## src/rtl/t10_tx_arb_pkg.sv

```systemverilog
// t10_tx_arb_pkg -- shared types and constants for the two-requester UART
// transmit arbiter.
//   state_t   : arbiter FSM states (IDLE, SEND, DONE)
//   req_id_t  : requester identity (REQ_A, REQ_B)
//   TIMEOUT_CYCLES_DEF : default SEND timeout used when the timeout option
//                        (T10_TX_ARB_TIMEOUT_EN) is compiled in.
package t10_tx_arb_pkg;

  typedef enum logic [1:0] {
    IDLE = 2'd0,
    SEND = 2'd1,
    DONE = 2'd2
  } state_t;

  typedef enum logic {
    REQ_A = 1'b0,
    REQ_B = 1'b1
  } req_id_t;

  localparam int TIMEOUT_CYCLES_DEF = 1024;

endpackage

```

## src/rtl/t10_rr_arb2.sv

```systemverilog
// t10_rr_arb2 -- combinational two-way round-robin selector.
// Ports:
//   req_a, req_b : request lines
//   last_grant   : requester served most recently
//   grant        : selected requester (meaningful when valid=1)
//   valid        : at least one request present
// On a tie the requester that was not served last wins; a lone requester
// always wins regardless of history.
module t10_rr_arb2
  import t10_tx_arb_pkg::*;
(
  input  logic    req_a,
  input  logic    req_b,
  input  req_id_t last_grant,
  output req_id_t grant,
  output logic    valid
);

  always_comb begin
    grant = REQ_A;
    if (req_a && req_b)
      grant = (last_grant == REQ_A) ? REQ_B : REQ_A;
    else if (req_b)
      grant = REQ_B;
  end

  assign valid = req_a | req_b;

endmodule

```

## src/rtl/t10_tx_arbiter.sv

```systemverilog
// t10_tx_arbiter -- arbitrates two byte requesters onto one UART transmitter.
// Ports:
//   clk, rst           : clock, synchronous active-high reset
//   req_a/data_a/ack_a : requester A handshake (req held until ack pulse)
//   req_b/data_b/ack_b : requester B handshake
//   transmit_ready     : UART pulse, current byte sent
//   tx_ctrl, tx_byte   : UART transmit enable and byte
//   busy               : FSM not in IDLE
//   blue               : one-cycle pulse on successful completion
//   timeout_err        : sticky SEND-timeout flag (T10_TX_ARB_TIMEOUT_EN only)
// Option macro: T10_TX_ARB_TIMEOUT_EN adds a SEND watchdog of TIMEOUT_CYCLES.
// Every output is a register; a byte takes at least SEND, DONE, IDLE cycles.
module t10_tx_arbiter
  import t10_tx_arb_pkg::*;
#(
  parameter int TIMEOUT_CYCLES = TIMEOUT_CYCLES_DEF
) (
  input  logic       clk,
  input  logic       rst,
  input  logic       req_a,
  input  logic [7:0] data_a,
  output logic       ack_a,
  input  logic       req_b,
  input  logic [7:0] data_b,
  output logic       ack_b,
  input  logic       transmit_ready,
  output logic       tx_ctrl,
  output logic [7:0] tx_byte,
  output logic       busy,
  output logic       blue
`ifdef T10_TX_ARB_TIMEOUT_EN
  ,output logic      timeout_err
`endif
);

  state_t  state;
  req_id_t last_grant;
  req_id_t cur_grant;   // who owns the byte in flight; becomes last_grant on leaving DONE
  req_id_t arb_grant;
  logic    arb_valid;
  logic    tmo_hit;

  t10_rr_arb2 u_rr (
    .req_a      (req_a),
    .req_b      (req_b),
    .last_grant (last_grant),
    .grant      (arb_grant),
    .valid      (arb_valid)
  );

`ifdef T10_TX_ARB_TIMEOUT_EN
  localparam int CW = (TIMEOUT_CYCLES > 1) ? $clog2(TIMEOUT_CYCLES) : 1;
  localparam logic [CW-1:0] TMO_LAST = CW'(TIMEOUT_CYCLES - 1);

  logic [CW-1:0] tmo_cnt;

  // Counts SEND cycles; zero in the first SEND cycle.
  always_ff @(posedge clk) begin
    if (rst || state != SEND) tmo_cnt <= '0;
    else                      tmo_cnt <= tmo_cnt + CW'(1);
  end

  assign tmo_hit = (state == SEND) && (tmo_cnt == TMO_LAST);
`else
  // Parameter stays on the interface so both builds share one instantiation.
  logic unused_tmo_param;
  assign unused_tmo_param = ^TIMEOUT_CYCLES;
  assign tmo_hit = 1'b0;
`endif

  always_ff @(posedge clk) begin
    if (rst) begin
      state      <= IDLE;
      last_grant <= REQ_B;
      cur_grant  <= REQ_B;
      tx_ctrl    <= 1'b0;
      tx_byte    <= 8'h00;
      ack_a      <= 1'b0;
      ack_b      <= 1'b0;
      busy       <= 1'b0;
      blue       <= 1'b0;
    end else begin
      ack_a <= 1'b0;
      ack_b <= 1'b0;
      blue  <= 1'b0;
      case (state)
        IDLE: begin
          if (arb_valid) begin
            state     <= SEND;
            tx_ctrl   <= 1'b1;
            busy      <= 1'b1;
            cur_grant <= arb_grant;
            if (arb_grant == REQ_A) begin
              tx_byte <= data_a;
              ack_a   <= 1'b1;
            end else begin
              tx_byte <= data_b;
              ack_b   <= 1'b1;
            end
          end
        end
        SEND: begin
          // transmit_ready beats a simultaneous timeout expiry
          if (transmit_ready) begin
            state   <= DONE;
            tx_ctrl <= 1'b0;
            blue    <= 1'b1;
          end else if (tmo_hit) begin
            state   <= DONE;
            tx_ctrl <= 1'b0;
          end
        end
        DONE: begin
          state      <= IDLE;
          busy       <= 1'b0;
          last_grant <= cur_grant;
        end
        default: begin
          state   <= IDLE;
          tx_ctrl <= 1'b0;
          busy    <= 1'b0;
        end
      endcase
    end
  end

`ifdef T10_TX_ARB_TIMEOUT_EN
  always_ff @(posedge clk) begin
    if (rst)                            timeout_err <= 1'b0;
    else if (tmo_hit && !transmit_ready) timeout_err <= 1'b1;
  end
`endif

endmodule

```

## config.mk

```make
export PLATFORM = asap7
export DESIGN_NAME = t10_tx_arbiter
export DESIGN_NICKNAME = d
export VERILOG_FILES = /design/src/rtl/t10_tx_arb_pkg.sv /design/src/rtl/t10_rr_arb2.sv /design/src/rtl/t10_tx_arbiter.sv
export SDC_FILE = /design/constraint.sdc
export NUM_CORES = 1
export LEC_CHECK = 0
export BUFFER_PORTS_ARGS = -buffer_cell BUFx2_ASAP7_75t_R
export CAP_MARGIN = 20
export CORE_MARGIN = 1
export CORE_UTILIZATION = 35
export CORNER = BC
export DETAILED_ROUTE_END_ITERATION = 12
export GPL_TIMING_DRIVEN = 0
export PLACE_DENSITY = 0.72
export SLEW_MARGIN = 20
export SYNTH_ARGS = -nofsm -noshare
export SYNTH_HDL_FRONTEND = slang
export SYNTH_SLANG_ARGS = --single-unit
```

## constraint.sdc

```tcl
# times in ps, capacitances in fF
create_clock -name clk -period 205 [get_ports clk]
set_clock_uncertainty 15 [all_clocks]
set_input_delay 0 -clock clk [delete_from_list [all_inputs] [get_ports clk]]
set_output_delay 0 -clock clk [all_outputs]
set_load 1 [all_outputs]
```

==> results_dict.tcl, run 1 <==
set metrics [dict create \
    ctsResizeCount 0 \
    grt_pass1_wl_um 418 \
    setup_viol 0 \
    synthArstFlopShare 0 \
    via_per_inst 5.00 \
    start_util 0.377 \
    num_rows 18 \
    p_comb_frac 0.275 \
    antenna_cells 0 \
    fin_crit_sh 0.913 \
    p_sw_uw 74.4 \
    yosysSeqAreaShare 0.533 \
    drc_errors 0 \
    cp.required_ps 216 \
    final_layout_size_suffix_gt1_frac 0.723 \
    leakage_uw 0.00980 \
    syn-num-nets 84 \
    synth_area_leaders "DFFHQNx1 (53%), AO222x2 (15%), INVx1 (7.5%), OA21x2 (4.4%), AND3x1 (2.8%)" \
    via_count 955 \
    crit_chain "AND3x1 > AND3x1 > BUFx2 > BUFx3 > AO222x2 > BUFx2" \
    path_clk_slew_ps 22 \
    peakVddDrop_mv 7.27 \
    cts_setup_buffers 0 \
    max_cap_viol_count 0 \
    drv_slew 0 \
    cts_tree "built" \
    synth_most_common_cell "DFFHQNx1" \
    numCtsBuffers 3 \
    fin_nets 177 \
    htree_levels 1 \
    grt.overflow.total 0 \
    p_int_uw 214 \
    fillers 141 \
    wl_um 249 \
    cts_sinks 17 \
    fin_setup_tns_ps 0 \
    worstSkewPairLatency_ps 33 \
    hold_path.class "in -> reg" \
    path_max_fanout 10 \
    gp_congestion 0.460 \
    area_delta_synth_final_pct 83.4 \
    slew_headroom 0.874 \
    yosysWarnings 1 \
    synth_top_area_frac 0.533 \
    final_util 0.691 \
    outcome "finished clean" \
    finalHoldViolCount 0 \
    slowest_stage "DFFHQNx1" \
    hpwl_um 154 \
    synth_cells 63 \
    die_h_um 7.16 \
    post_synth.cell_area_avg_um2 0.148 \
    track_usage 0.0645 \
    rsz0062_at_grt "false" \
    fin_cells 191 \
    power_frac_clock 0.229 \
    start_kind "flip-flop" \
    synth_commonest_cells "DFFHQNx1 (17), INVx1 (16), AO222x2 (8)" \
    sequentialPowerShare 0.496 \
    cp-end-kind "flip-flop" \
    switching_share 0.258 \
    die_area_um2 51.2 \
    cpLargestDelayFamily "flip-flops" \
    wl_per_cell_um 1.30 \
    io_buffers 33 \
    fmax_mhz 5340 \
    ios 34 \
    min_period_ps 187 \
    dr.pass1.iters 2 \
    tightest_slew_ps 40.3 \
    grt_max_degree 11 \
    ys_seq_elements 17 \
    placed_cells 132 \
    yosysTopAreaCell "DFFHQNx1" \
    power_density_nw_per_um2 16900 \
    critPathBufInv 3 \
    clockBufferDepth 2 \
    critPathKind "reg -> reg" \
    drtIter0Drc 21 \
    antenna_left 0 \
    synth_top_flop_cell "DFFHQNx1" \
    synth_area_um2 9.30 \
    die_w_um 7.16 \
    cts-root-buf "BUFx2" \
    grt_pass1_vias 1032 \
    max_stage_delay_ps 55 \
    fp.coreArea_um2 24.7 \
    yosysUniqueCellTypes 16 \
    crit_arrival_ps 198 \
]
## worst register-to-register path, stage by stage, from the launching register on
cell and delay [ps]:
DFFHQNx1 55, AND3x1 25, AND3x1 18, BUFx2 13
BUFx3 19, AO222x2 23, BUFx2 13
## worst paths after layout
check | from | endpoint | slack [ps] | cells after the start
worst max-delay path | state[1] | tx_byte[5] | 18 | 6
worst min-delay path | req_b | busy | 2 | 4
worst max register to register | state[1] | tx_byte[5] | 18 | 6
worst min register to register | cur_grant | cur_grant | 22 | 1
## flip-flops by register name, indices dropped and copies added, names as in the netlist
name	cells
cur_grant	1
ack_b	1
last_grant	1
busy	1
tx_byte	8
tx_ctrl	1
ack_a	1
blue	1
state	2
## layout make-up
class                           count  area [um2]  area share
Timing Repair Buffer               88        6.42       0.376
Sequential cell                    17        4.96       0.291
Multi-Input combinational cell     27        3.32       0.195
Tap cell                           36        1.05      0.0615
Inverter                           17       0.787      0.0462
Clock buffer                        4       0.292      0.0171
Buffer                              2       0.233      0.0137
## layout by cell type (no fill, tap or decap)
cell type / n
AND2x2: 1
AND3x1: 3
AND4x2: 2
AO222x2: 8
AOI21x1: 2
BUFx2: 92
BUFx3: 1
BUFx6f: 1
DFFHQNx1: 17
INVx1: 16
INVx4: 1
NAND2x1: 2
NOR2x1: 1
OA211x2: 2
OA21x2: 4
OAI21x1: 1
OR3x1: 1
## cells by family (layout without fill, tap and decap cells)
kind of cell	Yosys count	count (layout)	share of synthesized area
buf+inv	19	111	0.110
compound gates	17	17	0.257
flops	17	17	0.533
simple gates	10	10	0.100
## power groups by stage
stage | Clock [uW] | Combinational [uW] | Sequential (uW)
6_report | 66.0 | 79.3 | 143
5_1_grt | 70.0 | 83.0 | 144
2_1_floorplan | 0 | 30.8 | 147
3_5_place_dp | 0 | 52.6 | 148
3_3_place_gp | 0 | 51.9 | 148
4_1_cts | 66.9 | 78.9 | 143
## repair_timing
action / 4_1_cts / 5_1_grt
setup endpoints to repair: 0 / 0
hold buffers: 55 / 0
endpoints found under the hold margin: 17 / 0
## routing by layer
| metal | routed length [um] | part of all wire | track usage | up-vias |
|---|---|---|---|---|
| M3 | 126 | 0.51 | 0.145 | 51 |
| M6 | 0 | 0 | 0 | 0 |
| M7 | 0 | 0 | 0 | - |
| M4 | 27 | 0.11 | 0.0273 | 16 |
| M2 | 81 | 0.33 | 0.113 | 484 |
| M1 | - | - | - | 404 |
| M5 | 13 | 0.052 | 0.0279 | 0 |
## stage by stage
step,setup slack [ps],power (uW),hold WS (ps),cell area [um2]
finish,17.9,288,1.56,17.1
CTS,19.3,289,1.16,17.1
detailed placement,39.6,201,-1.17,12.8
global route,12.7,297,1.30,17.1
floorplan,45.8,178,-20.3,9.30
global placement,40.8,200,-2.12,12.8
(Power assumes the default switching activity.)
==> inputs of run 2 (changes only) <==
- PLACE_DENSITY: 0.72 -> default
- SKIP_CTS_REPAIR_TIMING: default -> 1
- clock period: 205 -> 235 ps (I/O delays scaled with it)
==> run 2 against run 1 <==
  * Utilization is 0.65 points higher
  * Combinational power decreased by 14%
  * Die area unchanged
  * Register-to-register slack improved by 26 ps
  * Via count shrank 0.63%
  * Global-route usage fell by 1.8 points
  * Final cell count stayed put
  * Sequential share of layout area is 0.27 points lower
  * Routed wire length fell by 7.6%
  * Non-clock buffer count stayed put
  * Sequential power decreased by 13%
  * Final area rose by 0.94%
  * Largest cell class unchanged
==> results_dict.tcl, run 2 (synthesized netlist as in run 1, its figures left out) <==
set metrics [dict create \
    antenna_left 0 \
    cts-root-buf "BUFx2" \
    power_uw 275 \
    p_comb_frac 0.249 \
    die_h_um 7.16 \
    worstHoldStart "req_a" \
    fillers 131 \
    finalHoldViolCount 0 \
    wl_per_cell_um 1.20 \
    cts_tree "built" \
    via_count 949 \
    use_m3 0.0849 \
    power_frac_clock 0.296 \
    path_clk_slew_ps 23 \
    m2_usage 0.0898 \
    cts_sinks 17 \
    outcome "finished clean" \
    fin_nets 177 \
    reg2reg_slack_ps 44 \
    final_cell_mix "BUFx2 (91), DFFHQNx1 (17), INVx1 (16)" \
    hpwl_um 145 \
    use_m4 0.0248 \
    p_sw_uw 65.1 \
    htree_levels 1 \
    reg_top3 "tx_byte (8), state (2)" \
    switching_share 0.237 \
    area_delta_synth_final_pct 85.1 \
    track_usage 0.0469 \
    fmax_mhz 5250 \
    final_util 0.698 \
    m2_length_um 75 \
    grt.busiest_layer "M2" \
    fin_crit_sh 0.811 \
    clockBufferDepth 2 \
    drtIter0Drc 22 \
    drv_slew 0 \
    worstReg2RegEnd "tx_byte[4]" \
    hold_path.class "in -> reg" \
    grt_max_degree 11 \
    peakVddDrop_mv 6.14 \
    final_layout_size_suffix_gt1_frac 0.723 \
    mostFrequentLayoutCell "BUFx2" \
    fin_setup_tns_ps 0 \
    setup_viol 0 \
    hold_depth 4 \
    antenna_cells 0 \
    worstSkewPairLatency_ps 33 \
    start_util 0.377 \
    wl_um 230 \
    cp.required_ps 246 \
    p_int_uw 210 \
    io_buffers 33 \
    multi_input_area_um2 3.32 \
    slew_headroom 0.875 \
    critPathKind "reg -> reg" \
    ios 34 \
    die_w_um 7.16 \
    grt_pass1_wl_um 294 \
    rsz0062_at_grt "false" \
    power_density_nw_per_um2 16000 \
    regArea_um2 4.96 \
    fp.coreArea_um2 24.7 \
    drc_errors 0 \
    largest_register "tx_byte" \
    path_max_fanout 10 \
    grt.overflow.total 0 \
    num_rows 18 \
    min_period_ps 191 \
    die_area_um2 51.2 \
    crit_arrival_ps 201 \
    wl_m4_um 25 \
    sequentialPowerShare 0.454 \
    max_cap_viol_count 0 \
    hold-path-endpoint "busy" \
    tightest_slew_ps 39.9 \
    start_kind "flip-flop" \
    grt_pass1_vias 734 \
    reg2regPathDepth 6 \
    cp-end-kind "flip-flop" \
    dr.pass1.iters 2 \
    r2r-start "state[1]" \
    numCtsBuffers 3 \
    leakage_uw 0.00999 \
    via_per_inst 4.97 \
    dr_wl_m3_um 111 \
    gp_congestion 0.469 \
    largest_reg_flops 8 \
]
run 2: per-stage QoR:
stage | worst slack [ps] | hold WS, ps | instance area (um2) | cells
finish | 44.4 | 1.07 | 17.2 | 191
global route | 40.8 | 0.445 | 17.2 | 191
CTS | 71.3 | -39.9 | 13.2 | 136
detailed placement | 69.8 | -2.05 | 12.8 | 132
global placement | 70.0 | -2.06 | 12.8 | 132
floorplan | 75.8 | -20.3 | 9.30 | 63
run 2: worst max path at each step:
| stage | startpoint | endpoint | slack (ps) | depth (start not counted) |
|---|---|---|---|---|
| floorplan | state[1] | tx_byte[0] | 76 | 4 |
| global placement | state[1] | tx_byte[4] | 70 | 4 |
| detailed placement | state[1] | tx_byte[4] | 70 | 4 |
| CTS | state[1] | tx_byte[4] | 71 | 4 |
| global route | state[1] | tx_byte[4] | 41 | 6 |
| finish | state[1] | tx_byte[4] | 44 | 6 |
run 2: worst max-delay path, cell delays in order, from the launching register on:
cell and delay [ps]:
DFFHQNx1 54, AND3x1 26, AND3x1 19, BUFx2 13
BUFx3 18, AO222x2 23, BUFx2 13
run 2: final cells by class:
type | count | area share
Timing Repair Buffer | 88 | 0.373
Inverter | 17 | 0.0457
Tap cell | 36 | 0.0610
Multi-Input combinational cell | 27 | 0.193
Clock buffer | 4 | 0.0262
Buffer | 2 | 0.0135
Sequential cell | 17 | 0.288
run 2: power by group through the flow:
stage	Combinational [uW]	Sequential, uW	Clock (uW)
final	68.5	125	81.4
after global routing	71.6	125	86.0
after CTS	45.8	125	82.8
after detailed placement	45.5	129	0
after global placement	45.4	129	0
after floorplan	26.9	129	0
run 2: per-layer routing:
| layer | up-vias | part of all wire |
|---|---|---|
| M5 | 0 | 0.074 |
| M2 | 479 | 0.33 |
| M1 | 404 | - |
| M4 | 20 | 0.11 |
| M6 | 0 | 0 |
| M7 | - | 0 |
| M3 | 46 | 0.48 |
==> inputs of run 3 (changes only) <==
- PLACE_DENSITY: default -> 0.65
- clock period: 235 -> 170 ps (I/O delays scaled with it)
==> run 3 against run 2 <==
  * Via count grew 3.4%
  * Combinational power grew 40%
  * Clock power shrank 5.2%
==> results_dict.tcl, run 3 (synthesized netlist as in run 1, its figures left out) <==
set metrics [dict create \
    hpwl_um 141 \
    cts_tree "built" \
    p_int_uw 258 \
    drv_slew 0 \
    max_cap_viol_count 0 \
    worstReg2RegEnd "tx_byte[1]" \
    fin_nets 184 \
    fin_crit_sh 0.944 \
    worstHoldStart "transmit_ready" \
    cts_sinks 17 \
    wl_um 251 \
    final_layout_size_suffix_gt1_frac 0.735 \
    max_stage_delay_ps 53 \
    gp_congestion 0.461 \
    drc_errors 0 \
    fin_area_um2 17.6 \
    p_comb_frac 0.277 \
    num_rows 18 \
    ios 34 \
    grt_pass1_wl_um 295 \
    final_util 0.712 \
    switching_share 0.253 \
    die_area_um2 51.2 \
    htree_levels 1 \
    fin_setup_tns_ps 0 \
    cp.required_ps 187 \
    antenna_cells 0 \
    rsz0062_at_grt "false" \
    track_usage 0.0456 \
    fin_cells 198 \
    dpl_cell_area_um2 12.8 \
    drtIter0Drc 31 \
    setup_viol 0 \
    io_buffers 33 \
    start_kind "flip-flop" \
    reg_top3 "tx_byte (8), state (2)" \
    power_density_nw_per_um2 19700 \
    crit_arrival_ps 177 \
    via_per_inst 4.95 \
    critPathKind "reg -> reg" \
    dr.pass1.iters 4 \
    largest_register "tx_byte" \
    m2_length_um 93 \
    r2r-start "state[1]" \
    placed_cells 132 \
    antenna_left 0 \
    grt.overflow.total 0 \
    dr_wl_m3_um 116 \
    largest_reg_flops 8 \
    finalHoldViolCount 0 \
    die_w_um 7.16 \
    grt_max_degree 11 \
    min_period_ps 161 \
    via_count 981 \
    path_clk_slew_ps 21 \
    critPathBufInv 1 \
    start_util 0.377 \
    cp_num_cells 4 \
    tightest_slew_ps 40.4 \
    leakage_uw 0.0100 \
    sequentialPowerShare 0.500 \
    top_layer "M5" \
    slew_headroom 0.874 \
    peakVddDrop_mv 9.26 \
    hold_path.class "in -> reg" \
    power_frac_clock 0.223 \
    slowest_stage "DFFHQNx1" \
    mostFrequentLayoutCell "BUFx2" \
    crit_chain "AND3x1 > OA211x2 > BUFx6f > AO222x2" \
    fmax_mhz 6230 \
    final_cell_mix "BUFx2 (99), DFFHQNx1 (17), INVx1 (16)" \
    clockBufferDepth 2 \
    hold-path-endpoint "state[1]" \
    fp.coreArea_um2 24.7 \
    reg2regPathDepth 4 \
    outcome "finished clean" \
    worstSkewPairLatency_ps 32 \
    cts-root-buf "BUFx2" \
    wl_per_cell_um 1.27 \
    die_h_um 7.16 \
    hold_depth 5 \
    grt_pass1_vias 696 \
    area_delta_synth_final_pct 88.9 \
    reg2reg_slack_ps 9 \
    path_max_fanout 9 \
    wl_m4_um 27 \
    numCtsBuffers 3 \
    p_sw_uw 87.4 \
    cpLargestDelayFamily "compound AO/OA/AOI/OAI gates" \
    cp-end-kind "flip-flop" \
]
==> run 3: cell count changes in the layout (fill, tap and decap cells not counted), sizes merged <==
cell and delta:
BUF +7
==> run 3: how the worst max path moves through the flow <==
| stage | from | endpoint | slack, ps |
|---|---|---|---|
| floorplan | state[1] | tx_byte[0] | 11 |
| global placement | state[1] | tx_byte[4] | 5 |
| detailed placement | state[1] | tx_byte[3] | 5 |
| CTS | state[1] | tx_byte[3] | 8 |
| global route | state[1] | tx_byte[3] | 6 |
| finish | state[1] | tx_byte[1] | 9 |
==> run 3: layout make-up <==
cell class | instances | area, um2
flip-flops and latches | 17 | 4.96
fillers | 118 | 7.10
clock buffers | 4 | 0.292
plain buffers | 2 | 0.233
repair buffers | 95 | 6.93
well taps | 36 | 1.05
multi-input cells | 27 | 3.32
inverters | 17 | 0.787
==> run 3: routing by layer <==
metal,GRT usage,up-vias
M6,0,0
M7,0,-
M1,-,418
M4,0.0248,15
M3,0.0736,62
M2,0.101,486
M5,0.0279,0
==> run 3: per-stage QoR <==
stage	hold WS [ps]	total power [uW]	worst slack, ps
floorplan	-20.3	215	10.8
global placement	-2.02	241	5.10
detailed placement	-1.72	241	4.98
CTS	-38.8	314	7.91
global route	0.689	357	6.13
finish	1.63	346	9.44
==> run 3: power by group through the flow <==
stage / logic, uW / registers (uW) / clock network, uW
after floorplan: 37.2 / 178 / 0
after global placement: 62.7 / 178 / 0
after detailed placement: 62.9 / 178 / 0
after CTS: 63.2 / 173 / 78.5
after global routing: 100 / 173 / 83.4
final: 95.8 / 173 / 77.2
==> run 3: worst min-delay path, stage by stage <==
cell    delay, ps
BUFx2          10
BUFx2          12
BUFx2          13
BUFx2          14
AND4x2         13
